**src/rtl/mul_div_unit.sv**
```systemverilog
// Multi-cycle MULT/MULTU/DIV/DIVU unit with HI/LO result registers, one bit per cycle.
// Define MDU_DIV_EN to compile in the restoring divider; without it divide ops complete as no-ops.
module mul_div_unit #(
  parameter int WIDTH = 32
) (
  input  logic             clk,
  input  logic             rst_n,
  input  logic             start,
  input  logic [1:0]       op,
  input  logic [WIDTH-1:0] a,
  input  logic [WIDTH-1:0] b,
  output logic             busy,
  output logic             done,
  output logic [WIDTH-1:0] hi,
  output logic [WIDTH-1:0] lo,
  output logic             div_by_zero
);
  localparam int CW = $clog2(WIDTH);

  typedef enum logic [1:0] {IDLE, CALC, FIX} state_t;

  state_t             state_q, state_d;
  logic [CW-1:0]      cnt_q, cnt_d;
  logic [1:0]         op_q, op_d;
  logic               neg_q, neg_d;
  logic [WIDTH-1:0]   mc_q, mc_d;
  logic [2*WIDTH-1:0] p_q, p_d;
  logic               busy_q, busy_d, done_q, done_d, dbz_q, dbz_d;
  logic [WIDTH-1:0]   hi_q, hi_d, lo_q, lo_d;
`ifdef MDU_DIV_EN
  logic               rneg_q, rneg_d, bz_q, bz_d;
  logic [WIDTH-1:0]   araw_q, araw_d;
  logic [WIDTH:0]     r_sh, diff;
  logic [2*WIDTH-1:0] div_nxt;
`endif

  logic               sgn, a_neg, b_neg;
  logic [WIDTH-1:0]   a_mag, b_mag;
  logic [WIDTH:0]     mul_sum;
  logic [2*WIDTH-1:0] mul_nxt, prod_neg;

  always_comb begin
    // Magnitudes as unsigned WIDTH-bit values: |MIN| = 2^(WIDTH-1) is still exact.
    sgn      = ~op[0];
    a_neg    = sgn & a[WIDTH-1];
    b_neg    = sgn & b[WIDTH-1];
    a_mag    = a_neg ? (~a) + 1'b1 : a;
    b_mag    = b_neg ? (~b) + 1'b1 : b;
    // Shift-add: p holds {partial product high half, remaining multiplier bits}.
    mul_sum  = {1'b0, p_q[2*WIDTH-1:WIDTH]} + {1'b0, mc_q & {WIDTH{p_q[0]}}};
    mul_nxt  = {mul_sum, p_q[WIDTH-1:1]};
    prod_neg = (~p_q) + 1'b1;
`ifdef MDU_DIV_EN
    // Restoring divide: p holds {remainder, dividend/quotient shift register}.
    r_sh     = {p_q[2*WIDTH-1:WIDTH], p_q[WIDTH-1]};
    diff     = r_sh - {1'b0, mc_q};
    div_nxt  = diff[WIDTH] ? {r_sh[WIDTH-1:0], p_q[WIDTH-2:0], 1'b0}
                           : {diff[WIDTH-1:0], p_q[WIDTH-2:0], 1'b1};
    rneg_d   = rneg_q;
    bz_d     = bz_q;
    araw_d   = araw_q;
`endif
    state_d = state_q;
    cnt_d   = cnt_q;
    op_d    = op_q;
    neg_d   = neg_q;
    mc_d    = mc_q;
    p_d     = p_q;
    busy_d  = busy_q;
    done_d  = 1'b0;
    hi_d    = hi_q;
    lo_d    = lo_q;
    dbz_d   = dbz_q;
    case (state_q)
      IDLE: if (start) begin
        op_d   = op;
        neg_d  = a_neg ^ b_neg;
        busy_d = 1'b1;
        cnt_d  = '0;
        mc_d   = a_mag;
        p_d    = {{WIDTH{1'b0}}, b_mag};
`ifdef MDU_DIV_EN
        rneg_d  = a_neg;
        bz_d    = (b == '0);
        araw_d  = a;
        state_d = CALC;
        if (op[1]) begin
          mc_d = b_mag;
          p_d  = {{WIDTH{1'b0}}, a_mag};
        end
`else
        state_d = op[1] ? FIX : CALC;
`endif
      end
      CALC: begin
        cnt_d = cnt_q + 1'b1;
        if (cnt_q == CW'(WIDTH-1)) state_d = FIX;
`ifdef MDU_DIV_EN
        p_d = op_q[1] ? div_nxt : mul_nxt;
`else
        p_d = mul_nxt;
`endif
      end
      FIX: begin
        state_d = IDLE;
        busy_d  = 1'b0;
        done_d  = 1'b1;
        dbz_d   = 1'b0;
        if (!op_q[1]) begin
          {hi_d, lo_d} = neg_q ? prod_neg : p_q;
        end
`ifdef MDU_DIV_EN
        else if (bz_q) begin
          lo_d  = '1;
          hi_d  = araw_q;
          dbz_d = 1'b1;
        end else begin
          lo_d = neg_q  ? prod_neg[WIDTH-1:0] : p_q[WIDTH-1:0];
          hi_d = rneg_q ? (~p_q[2*WIDTH-1:WIDTH]) + 1'b1 : p_q[2*WIDTH-1:WIDTH];
        end
`endif
      end
      default: state_d = IDLE;
    endcase
  end

  always_ff @(posedge clk or negedge rst_n) begin
    if (!rst_n) begin
      state_q <= IDLE;
      cnt_q   <= '0;
      op_q    <= '0;
      neg_q   <= 1'b0;
      mc_q    <= '0;
      p_q     <= '0;
      busy_q  <= 1'b0;
      done_q  <= 1'b0;
      hi_q    <= '0;
      lo_q    <= '0;
      dbz_q   <= 1'b0;
`ifdef MDU_DIV_EN
      rneg_q  <= 1'b0;
      bz_q    <= 1'b0;
      araw_q  <= '0;
`endif
    end else begin
      state_q <= state_d;
      cnt_q   <= cnt_d;
      op_q    <= op_d;
      neg_q   <= neg_d;
      mc_q    <= mc_d;
      p_q     <= p_d;
      busy_q  <= busy_d;
      done_q  <= done_d;
      hi_q    <= hi_d;
      lo_q    <= lo_d;
      dbz_q   <= dbz_d;
`ifdef MDU_DIV_EN
      rneg_q  <= rneg_d;
      bz_q    <= bz_d;
      araw_q  <= araw_d;
`endif
    end
  end

  assign busy        = busy_q;
  assign done        = done_q;
  assign hi          = hi_q;
  assign lo          = lo_q;
  assign div_by_zero = dbz_q;
endmodule
```
**config.mk**
```make
export PLATFORM = asap7
export DESIGN_NAME = mul_div_unit
export DESIGN_NICKNAME = d
export VERILOG_FILES = /design/src/rtl/mul_div_unit.sv
export SDC_FILE = /design/constraint.sdc
export NUM_CORES = 1
export LEC_CHECK = 0
export BUFFER_PORTS_ARGS = -buffer_cell BUFx2_ASAP7_75t_R
export CAP_MARGIN = 40
export CORE_MARGIN = 1.5
export CORE_UTILIZATION = 45
export CORNER = BC
export CTS_CLUSTER_SIZE = 14
export DETAILED_ROUTE_END_ITERATION = 16
export SLEW_MARGIN = 10
export SYNTH_ARGS = -nofsm -noshare
export SYNTH_HDL_FRONTEND = slang
export SYNTH_SLANG_ARGS = --single-unit
```
**constraint.sdc**
```tcl
# times in ps, capacitances in fF
create_clock -name clk -period 1030 [get_ports clk]
set_input_delay 206 -clock clk [delete_from_list [all_inputs] [get_ports clk]]
set_output_delay 206 -clock clk [all_outputs]
set_load 0.5 [all_outputs]
```
**Yosys cells after proc, flatten, opt, wreduce, memory -nomap -nowiden**

Index checks and enable logic that the tools add are counted.

- Word-level logic and storage cells: 51
- Bits in registers: 172
- Output and inout port bits: 67
- Bits of input ports: 69

- Mux-type cells: 14
- Bitwise logic cells: 9
- Equal/unequal tests: 5
- Add/subtract/negate cells: 5
- Reduce and logical (&&, ||, !) cells: 8

Operators by type and width:

| cell | count |
|---|---|
| $mux W64 | 2 |
| $pmux W64 S2 | 1 |
| $add A32 B1 Y32 const B | 2 |
| $add A64 B1 Y64 const B | 1 |
| $mux W32 | 2 |
| $not A32 Y32 | 2 |
| $not A64 Y64 | 1 |
| $add A32 B32 Y33 | 1 |
| $and A32 B32 Y32 | 1 |
| $pmux W5 S2 | 1 |
| $reduce_and A2 Y1 | 5 |
| $mux W2 | 3 |
| $add A5 B1 Y5 const B | 1 |
| $eq A5 B5 Y1 const B | 1 |
| $mux W5 | 1 |
| $ne A2 B2 Y1 const B | 2 |
| $pmux W2 S2 | 1 |
| $reduce_bool A2 Y1 | 2 |
| $and A1 B1 Y1 | 2 |
| $eq A2 B1 Y1 const B | 1 |
| $eq A2 B2 Y1 const B | 1 |
| $logic_not A2 Y1 | 1 |
| $mux W1 | 2 |
| $not A1 Y1 | 2 |
| 2 further kinds | 2 |

**Longest topological paths before layout**

Gate-level depths: netlist of run 1.

- Depth after elaboration: 5
- Mapped depth: 17
- Gate-level depth less buffers: 11

**Worst setup path before layout of run 1**

OpenSTA, ideal clock, no wires.

- Kind: input port to flip-flop
- Start point: input port a[4]
- End point: register mc_q[22]
- Setup slack: 577.9 ps
- Buffers on the path: 0
- Required time: 1015.3 ps
- Library setup time: 14.7 ps
- Arrival: 437.4 ps
- Stages: 8
- Path through: OR5x1 > OR5x1 > OR5x1 > OR3x2 > OR3x1 > AND2x2 > XOR2x2 > OA21x2

- Word-level cells in the longest chain between the ends: 3

Ends and longest elaborated chain:

| what | line | source |
|---|---|---|
| start: declaration | 10 | `input logic [WIDTH-1:0] a,` |
| $not A32 Y32 | 47 | `a_mag = a_neg ? (~a) + 1'b1 : a;` |
| $add A32 B1 Y32 | 47 |  |
| $mux W32 | 47 |  |
| end signal: assignment | 150 | `mc_q <= mc_d;` |
| end: declaration | 26 | `logic [WIDTH-1:0] mc_q, mc_d;` |

No other way between the ends.
A chain may end at the register's enable or synchronous reset.

**Final worst setup path of run 1**

- Start point: input port start
- End point: register mc_q[31]

- Word-level cells in the longest chain between the ends: 1

Ends and longest elaborated chain:

| what | line | source |
|---|---|---|
| start: declaration | 8 | `input logic start,` |
| $reduce_and A2 Y1 (no line) | -- |  |

No other way between the ends.

==> reports/qor.yml, run 1 <==
crit_fanout: 31
holdCritPathClass: "flop to flop"
postCtsSetupBuffers: 0
core_area_um2: 448
cts_resized: 0
start_util_pct: 45.7
max_freq_ghz: 2.25
holdCritStartpoint: "busy"
drt_iter0_markers: 468
timing.final.hold_violations: 0
fin_skew_ps: 8.04
most-common-layout-cells: "DFFASRHQNx1 (171), TIEHIx1 (171), BUFx2 (134)"
multiInputGateArea_um2: 125
finalCritPeriodShare_pct: 43.2
grt_pass1_vias: 12800
avgSynthCellArea_um2: 0.133
pwr_density_cell_nw_per_um2: 9860
synth_seq_cells: 171
drive_above_1_share_pct: 36.1
drc: 0
io_buffers: 134
min_period_ps: 445
gr-total-overflow: 0
final_antenna_net_count: 0
vias_per_cell: 7.80
peakVddDrop_v: 0.00349
syn_area_um2: 205
pre_cts_ws_ps: 528
die_w_um: 24.3
maxCapViolations: 0
clk_pin_slew_ps: 15
grt_first_pass_wirelength_mm: 7.17
r2r-start: "state_q[1]"
cts_max_path_buffers: 2
yosys_warnings: 1
rr_endpoint: "mc_q[31]"
hold_buffers: 0
row_count: 78
gp_congestion: 0.567
regArea_um2: 64.8
synthDistinctLibCells: 49
antenna_cells: 0
syn_to_final_growth_pct: 11.2
worstPathRequired_ps: 1082
hold-path-cell-count: 1
fillers: 2451
setup_violations: 0
worst_pin_slew_ps: 202
ys.flop_type: "DFFASRHQNx1"
htreeDepth: 4
num_vias: 14900
die_y_um: 24.3
drt-wirelength-per-cell_um: 2.45
synthCells: 1536
ff2ff_setup_slack_ps: 625
grt_max_degree: 100
worstPathArrival_ps: 497
timing.final.ws_setup_ps: 585
insertion_delay_ps: 64
hold_end: "busy"
rsz0062_at_grt: "no"
dp_hpwl_mm: 3.63
first_pass_iters: 4
crit_type: "primary input to flop"
pin_count: 136
wirelength_mm: 4.68
slew-limit-headroom_pct: 36.7
crit_path_end_kind: "flop"
start_kind: "primary input"
p_leak_uw: 0.128
fin_setup_tns_ps: 0
r2r_cells: 6
status: "finished clean"
numCtsBuffers: 17
fin_nets: 1815
die-area_um2: 591
synth_seq_area_share_pct: 31.7
slew_violations: 0
root_buffer: "BUFx8"
async_reset_ff_share_pct: 100
clkSinkCount: 171
cts_tree: "built"
grt_usage_pct: 9.42
per-stage QoR:
step                util, %  power, uW  hold slack, ps  cell area (um2)  std cells
floorplan                 -       1790            37.1              212       1706
global placement       48.6       1940            40.3              218       1875
detailed placement     48.8       1950            39.9              219       1879
CTS                    50.6       2240            40.8              227       1910
global route           50.8       2330            42.7              227       1913
finish                 50.8       2240            40.5              227       1913
layer usage:
layer | up-vias | routed length [um] | track usage, %
M2 | 8406 | 2180 | 26.5
M6 | 0 | 0 | 0
M5 | 0 | 98 | 2.04
M3 | 809 | 1960 | 15.7
M4 | 68 | 447 | 2.36
M7 | - | 0 | 0
M1 | 5645 | - | -
kinds of logic after synthesis:
| logic type | synth area share, % |
|---|---|
| AO/OA/AOI/OAI | 25.5 |
| XOR/XNOR | 12.3 |
| adder cells (fa/ha/maj) | 0.741 |
| buffers and inverters | 7.36 |
| flip-flops | 31.7 |
| other | 0.0428 |
| AND/OR/NAND/NOR | 22.3 |
critical path, stage by stage:
cell and delay [ps]:
BUFx2 14, OA21x2 58, NAND2x1 105, BUFx3 51
OR4x1 22, OAI21x1 8, AO22x1 20
layout make-up:
type	instances	area share, %
multi-input combinational	1107	54.8
sequential	171	28.5
timing repair buffer	150	5.58
tie	172	3.31
clock buffer	19	2.47
inverter	126	2.42
tap	156	2.00
clock inverter	12	0.917
sequential cells by signal (all words and copies together) (netlist names):
register	cells
p_q	64
hi	32
lo	32
mc_q	32
cnt_q	5
state_q	2
busy	1
done	1
neg_q	1
op_q	1
worst max-delay path by stage:
stage / startpoint / end / slack (ps) / cells after the start
6_report: start / mc_q[31] / 585 / 7
5_1_grt: start / mc_q[31] / 576 / 7
4_1_cts: start / mc_q[31] / 592 / 7
3_5_place_dp: start / mc_q[31] / 528 / 7
3_3_place_gp: start / mc_q[31] / 529 / 7
2_1_floorplan: a[4] / mc_q[22] / 578 / 8
Yosys cell counts (all sizes together), types with 22 or more instances:
cell type | instances | area share (%)
DFFASRHQN | 171 | 32
BUF | 130 | 4.7
OA21 | 127 | 6.3
INV | 126 | 2.7
AO21 | 122 | 5.2
XNOR2 | 98 | 7.7
NOR2 | 75 | 3.2
AND3 | 63 | 2.7
OR3 | 62 | 2.7
OR2 | 60 | 2.6
XOR2 | 59 | 4.6
AND2 | 55 | 2.4
OAI21 | 54 | 3.1
NAND2 | 50 | 2.1
AND4 | 44 | 2.2
OR4 | 27 | 1.4
AND5 | 23 | 1.5
AO32 | 23 | 1.3
AO221 | 22 | 1.6
report_power, final:
part           switching, uW  internal [uW]
sequential               212            420
clock                    119            165
combinational            594            732
(Power assumes the default switching activity.)
==> inputs of run 2 (changes only) <==
Clock period 1030 ps to 465 ps, I/O delays scaled along.
==> run 2 against run 1 <==
  * Clock power grew 130%
  * Sequential power grew 120%
  * Final area grew 0.14%
  * Clock-buffer cell count is the same
  * Register-to-register slack lost 530 ps
  * Clock skew shrank 1.9 ps
  * Critical path type is now flop to flop
  * Largest power group unchanged
  * Highest routed layer unchanged
==> reports/qor.yml, run 2 (synthesis gave the netlist of run 1 again) <==
finalCritPeriodShare_pct: 80.3
io_buffers: 134  # unchanged
num_vias: 15000  # +0.39%
rsz0062_at_grt: "no"
start_util_pct: 45.7  # unchanged
dp_hpwl_mm: 3.69  # +1.8%
setup_violations: 0  # unchanged
htreeDepth: 4  # unchanged
maxCapViolations: 0  # unchanged
start_kind: "flop"
final_antenna_net_count: 0  # unchanged
clk_pin_slew_ps: 13  # -2 ps
p_leak_uw: 0.127  # -0.73%
multiInputGateArea_um2: 125  # unchanged
p_clk_share_pct: 12.9  # +0.2 points
fillers: 2438  # -0.53%
timing.final.hold_violations: 0  # unchanged
worstPathArrival_ps: 418  # -79 ps
row_count: 78  # unchanged
worstPathRequired_ps: 509  # -572 ps
p_sw_uw: 2060  # +120%
power.share.sequential_pct: 28.6  # +0.4 points
gp_congestion: 0.584  # +3.0%
syn_to_final_growth_pct: 11.3
grt_first_pass_wirelength_mm: 7.24  # +1.0%
numCtsBuffers: 17  # unchanged
pre_cts_ws_ps: 97.8  # -430 ps
grt_max_degree: 63  # -37%
fin_nets: 1817  # +0.11%
root_buffer: "BUFx8"
die_w_um: 24.3  # unchanged
gr-total-overflow: 0  # unchanged
worst_pin_slew_ps: 191  # -11.8 ps
status: "finished clean"
postCtsSetupBuffers: 0  # unchanged
wirelength_mm: 4.71  # +0.64%
peakVddDrop_v: 0.00712  # +100%
pin_count: 136  # unchanged
timing.final.ws_setup_ps: 91.7  # -493 ps
antenna_cells: 0  # unchanged
largest_register_ffs: 64  # unchanged
drt-wirelength-per-cell_um: 2.46  # +0.48%
core_area_um2: 448  # unchanged
first_pass_iters: 4  # unchanged
vias_per_cell: 7.82  # +0.23%
cts_resized: 0  # unchanged
die-area_um2: 591  # unchanged
regArea_um2: 64.8  # unchanged
fin_skew_ps: 6.12  # -1.92 ps
combPwrFrac_pct: 58.5  # -0.6 points
pwr_density_cell_nw_per_um2: 21800  # +120%
min_period_ps: 373
grt_usage_pct: 9.50  # +0.085 points
drc: 0  # unchanged
crit_path_end_kind: "flop"
max_freq_ghz: 2.68
insertion_delay_ps: 63  # about the same
regMostFlops: "p_q"
most-common-layout-cells: "DFFASRHQNx1 (171), TIEHIx1 (171), BUFx2 (134)"
crit_fanout: 62  # +100%
clkSinkCount: 171  # unchanged
slew-limit-headroom_pct: 40.4  # +3.7 points
p_int_uw: 2910  # +120%
cts_max_path_buffers: 2  # unchanged
switching_share_pct: 41.5  # +0.25 points
crit_type: "flop to flop"
drive_above_1_share_pct: 36.2  # +0.11 points
cts_tree: "built"
grt_pass1_vias: 13000  # +1.9%
die_y_um: 24.3  # unchanged
slew_violations: 0  # unchanged
hold_buffers: 0  # unchanged
holdCritPathClass: "primary input to asynchronous set/reset pin"
fin_setup_tns_ps: 0  # unchanged
drt_iter0_markers: 407  # -13%
run 2: worst max-delay path, cell delays in order, from the launching register on:
cell and delay [ps]:
DFFASRHQNx1 80, BUFx6f 38, BUFx3 43, OA21x2 22, OR4x1 29, AO31x2 19, OA31x2 20, OA21x2 17
OA31x2 19, XOR2x2 20, OAI22x1 10
run 2: per-stage QoR:
step,hold WS [ps],instances,power (uW),area [um2],util (%)
6_report,34.0,1916,4970,228,50.8
5_1_grt,31.1,1916,5150,228,50.8
4_1_cts,31.2,1916,4970,228,50.8
3_5_place_dp,38.4,1884,4330,219,48.9
3_3_place_gp,39.1,1881,4300,218,48.7
2_1_floorplan,37.1,1706,3960,212,-
run 2: layout make-up:
class	instances	share of cell area, %
tie cells	172	3.30
multi-input cells	1107	54.7
inverters	126	2.42
flip-flops and latches	171	28.5
repair buffers	152	5.38
clock inverters	13	1.27
clock buffers	19	2.44
well taps	156	2.00
run 2: per-layer routing:
layer | global-route usage (%) | share of wire (%) | up-vias | routed length, um
M1 | - | - | 5650 | -
M7 | 0 | 0 | - | 0
M5 | 2.03 | 2.1 | 0 | 99
M3 | 16.1 | 42 | 840 | 1970
M6 | 0 | 0 | 0 | 0
M4 | 2.10 | 9.7 | 63 | 459
M2 | 26.7 | 46 | 8433 | 2180
run 2: power groups by stage:
stage / sequential, uW / clock (uW) / combinational (uW)
2_1_floorplan: 1110 / 0 / 2850
6_report: 1420 / 639 / 2910
4_1_cts: 1420 / 649 / 2910
5_1_grt: 1450 / 668 / 3040
3_5_place_dp: 1430 / 0 / 2900
3_3_place_gp: 1420 / 0 / 2880
run 2: final timing paths:
check	depth (start not counted)	end	slack (ps)	from
setup / recovery	10	p_q[60]	92	p_q[0]
hold / removal	1	mc_q[25]	34	rst_n
setup reg to reg	10	p_q[60]	92	p_q[0]
hold reg to reg	1	busy	39	busy
max in group asynchronous	3	lo[12]	309	rst_n
min in group clk	1	busy	39	busy
==> inputs of run 3 (changes only) <==
Clock period 465 ps to 360 ps, I/O delays scaled along.
==> run 3 against run 2 <==
  * Clock skew rose by 0.33 ps
  * Global-route usage up 0.12 points
  * Combinational power is 33% higher
  * Clock-buffer cell count down 2
  * Final area grew 1.2%
  * Clock power increased by 30%
  * Critical path type unchanged
  * Largest cell class unchanged
  * Via count grew 0.91%
==> reports/qor.yml, run 3 (synthesis gave the netlist of run 1 again) <==
finalCritPeriodShare_pct: 91.7  # +11 points
postCtsSetupBuffers: 0  # unchanged
vias_per_cell: 7.80  # -0.24%
gr-total-overflow: 0  # unchanged
grt_max_degree: 56  # -11%
slew_violations: 0  # unchanged
drc: 0  # unchanged
peakVddDrop_v: 0.00765  # +7.5%
p_leak_uw: 0.129  # +1.7%
root_buffer: "BUFx8"
dp_hpwl_mm: 3.81  # +3.2%
pwr_density_cell_nw_per_um2: 28100  # +29%
clk_pin_slew_ps: 11  # about the same
grt_pass1_vias: 13000  # +0.28%
rr_endpoint: "p_q[62]"
most-common-layout-cells: "DFFASRHQNx1 (171), TIEHIx1 (171), BUFx2 (133)"
insertion_delay_ps: 63  # about the same
start_util_pct: 45.7  # unchanged
p_clk_share_pct: 12.9  # about the same
fin_cells: 1938  # +1.1%
crit_type: "flop to flop"
wl_m2_mm: 2.18  # about the same
fin_hold_ws_ps: 8.76  # -25.3 ps
first_pass_iters: 4  # unchanged
switching_share_pct: 41.8  # +0.25 points
largest_register_ffs: 64  # unchanged
setup_violations: 0  # unchanged
cts_max_path_buffers: 2  # unchanged
regMostFlops: "p_q"
fin_skew_ps: 6.45  # +0.328 ps
cts_resized: 0  # unchanged
fin_nets: 1840  # +1.3%
final_antenna_net_count: 0  # unchanged
status: "finished clean"
crit_start: "p_q[0]"
die_w_um: 24.3  # unchanged
rsz0062_at_grt: "no"
crit_end: "p_q[62]"
die-area_um2: 591  # unchanged
drt_iter0_markers: 403  # -0.98%
start_kind: "flop"
maxCapViolations: 0  # unchanged
numCtsBuffers: 17  # unchanged
num_vias: 15100  # +0.91%
crit_fanout: 21  # -66%
wirelength_mm: 4.80  # +1.9%
p_int_uw: 3770  # +30%
worstPathRequired_ps: 415  # -95 ps
slew-limit-headroom_pct: 54.4  # +14 points
drive_above_1_share_pct: 37.1  # +0.90 points
clkSinkCount: 171  # unchanged
cts_tree: "built"
htreeDepth: 4  # unchanged
die_y_um: 24.3  # unchanged
io_buffers: 134  # unchanged
crit_path_end_kind: "flop"
gp_congestion: 0.586  # +0.41%
antenna_cells: 0  # unchanged
row_count: 78  # unchanged
worstPathArrival_ps: 385  # -33 ps
p_sw_uw: 2700  # +31%
worst_pin_slew_ps: 146  # -44.7 ps
max_freq_ghz: 3.03  # +13%
combPwrFrac_pct: 59.7  # +1.2 points
grt_usage_pct: 9.63  # +0.12 points
hold_buffers: 0  # unchanged
m3_length_mm: 2.00  # +1.6%
power.share.sequential_pct: 27.4  # -1.2 points
drt-wirelength-per-cell_um: 2.48  # +0.73%
syn_to_final_growth_pct: 12.7
grt_first_pass_wirelength_mm: 7.33  # +1.2%
r2r_cells: 9  # -1
ff2ff_setup_slack_ps: 30  # -62 ps
dr_wl_m4_um: 526  # +15%
min_period_ps: 330  # -43.3 ps
timing.final.hold_violations: 0  # unchanged
place_inst: 1907  # +1.2%
r2r-start: "p_q[0]"
core_area_um2: 448  # unchanged
pin_count: 136  # unchanged
holdCritPathClass: "primary input to asynchronous set/reset pin"
[run 3: cell types whose count changed in the layout (fill, tap and decap cells not counted), sizes merged]
cell	change
BUF	+21
CKINVDC	+3
INV	-2
[run 3: how the worst min path moves through the flow]
| stage | from | endpoint | slack (ps) | depth (start not counted) |
|---|---|---|---|---|
| floorplan | busy | busy | 37 | 1 |
| global placement | busy | busy | 39 | 1 |
| detailed placement | busy | busy | 38 | 1 |
| CTS | rst_n | mc_q[19] | 4 | 1 |
| global route | rst_n | mc_q[19] | 7 | 1 |
| finish | rst_n | mc_q[19] | 9 | 1 |
[run 3: cell type report]
type | count | area [um2]
Sequential cell | 171 | 64.8
Tap cell | 156 | 4.55
Inverter | 126 | 5.51
Clock inverter | 14 | 3.75
Tie cell | 172 | 7.52
Timing Repair Buffer | 175 | 14.3
Clock buffer | 17 | 5.31
Fill cell | 2472 | 218
Multi-Input combinational cell | 1107 | 125
[run 3: power groups by stage]
stage          combinational (uW)  clock [uW]  sequential [uW]
2_1_floorplan                3720           0             1440
3_3_place_gp                 3830           0             1780
3_5_place_dp                 3860           0             1780
4_1_cts                      3870         845             1770
5_1_grt                      4040         868             1800
6_report                     3870         833             1770
[run 3: critical path, cell delays in order (launching register included)]
cell,delay [ps]
DFFASRHQNx1,60
BUFx6f,28
BUFx3,33
OR5x1,42
AO33x2,31
OR3x1,19
OA211x2,31
OA21x2,24
OA221x2,24
AO221x1,22
[run 3: through the flow]
stage	cell area [um2]	total power, uW	setup TNS, ps	utilization, %	setup slack (ps)
6_report	231	6470	0	51.4	30.0
4_1_cts	231	6480	0	51.4	34.4
3_3_place_gp	221	5610	0	49.3	25.1
5_1_grt	231	6710	0	51.4	20.8
2_1_floorplan	213	5160	-34.8	-	-7.38
3_5_place_dp	221	5640	0	49.4	23.7
[run 3: per-layer routing]
metal / global-route usage (%) / part of all wire (%)
M7: 0 / 0
M6: 0 / 0
M5: 1.79 / 1.9
M4: 3.03 / 11
M3: 16.1 / 42
M2: 26.7 / 45
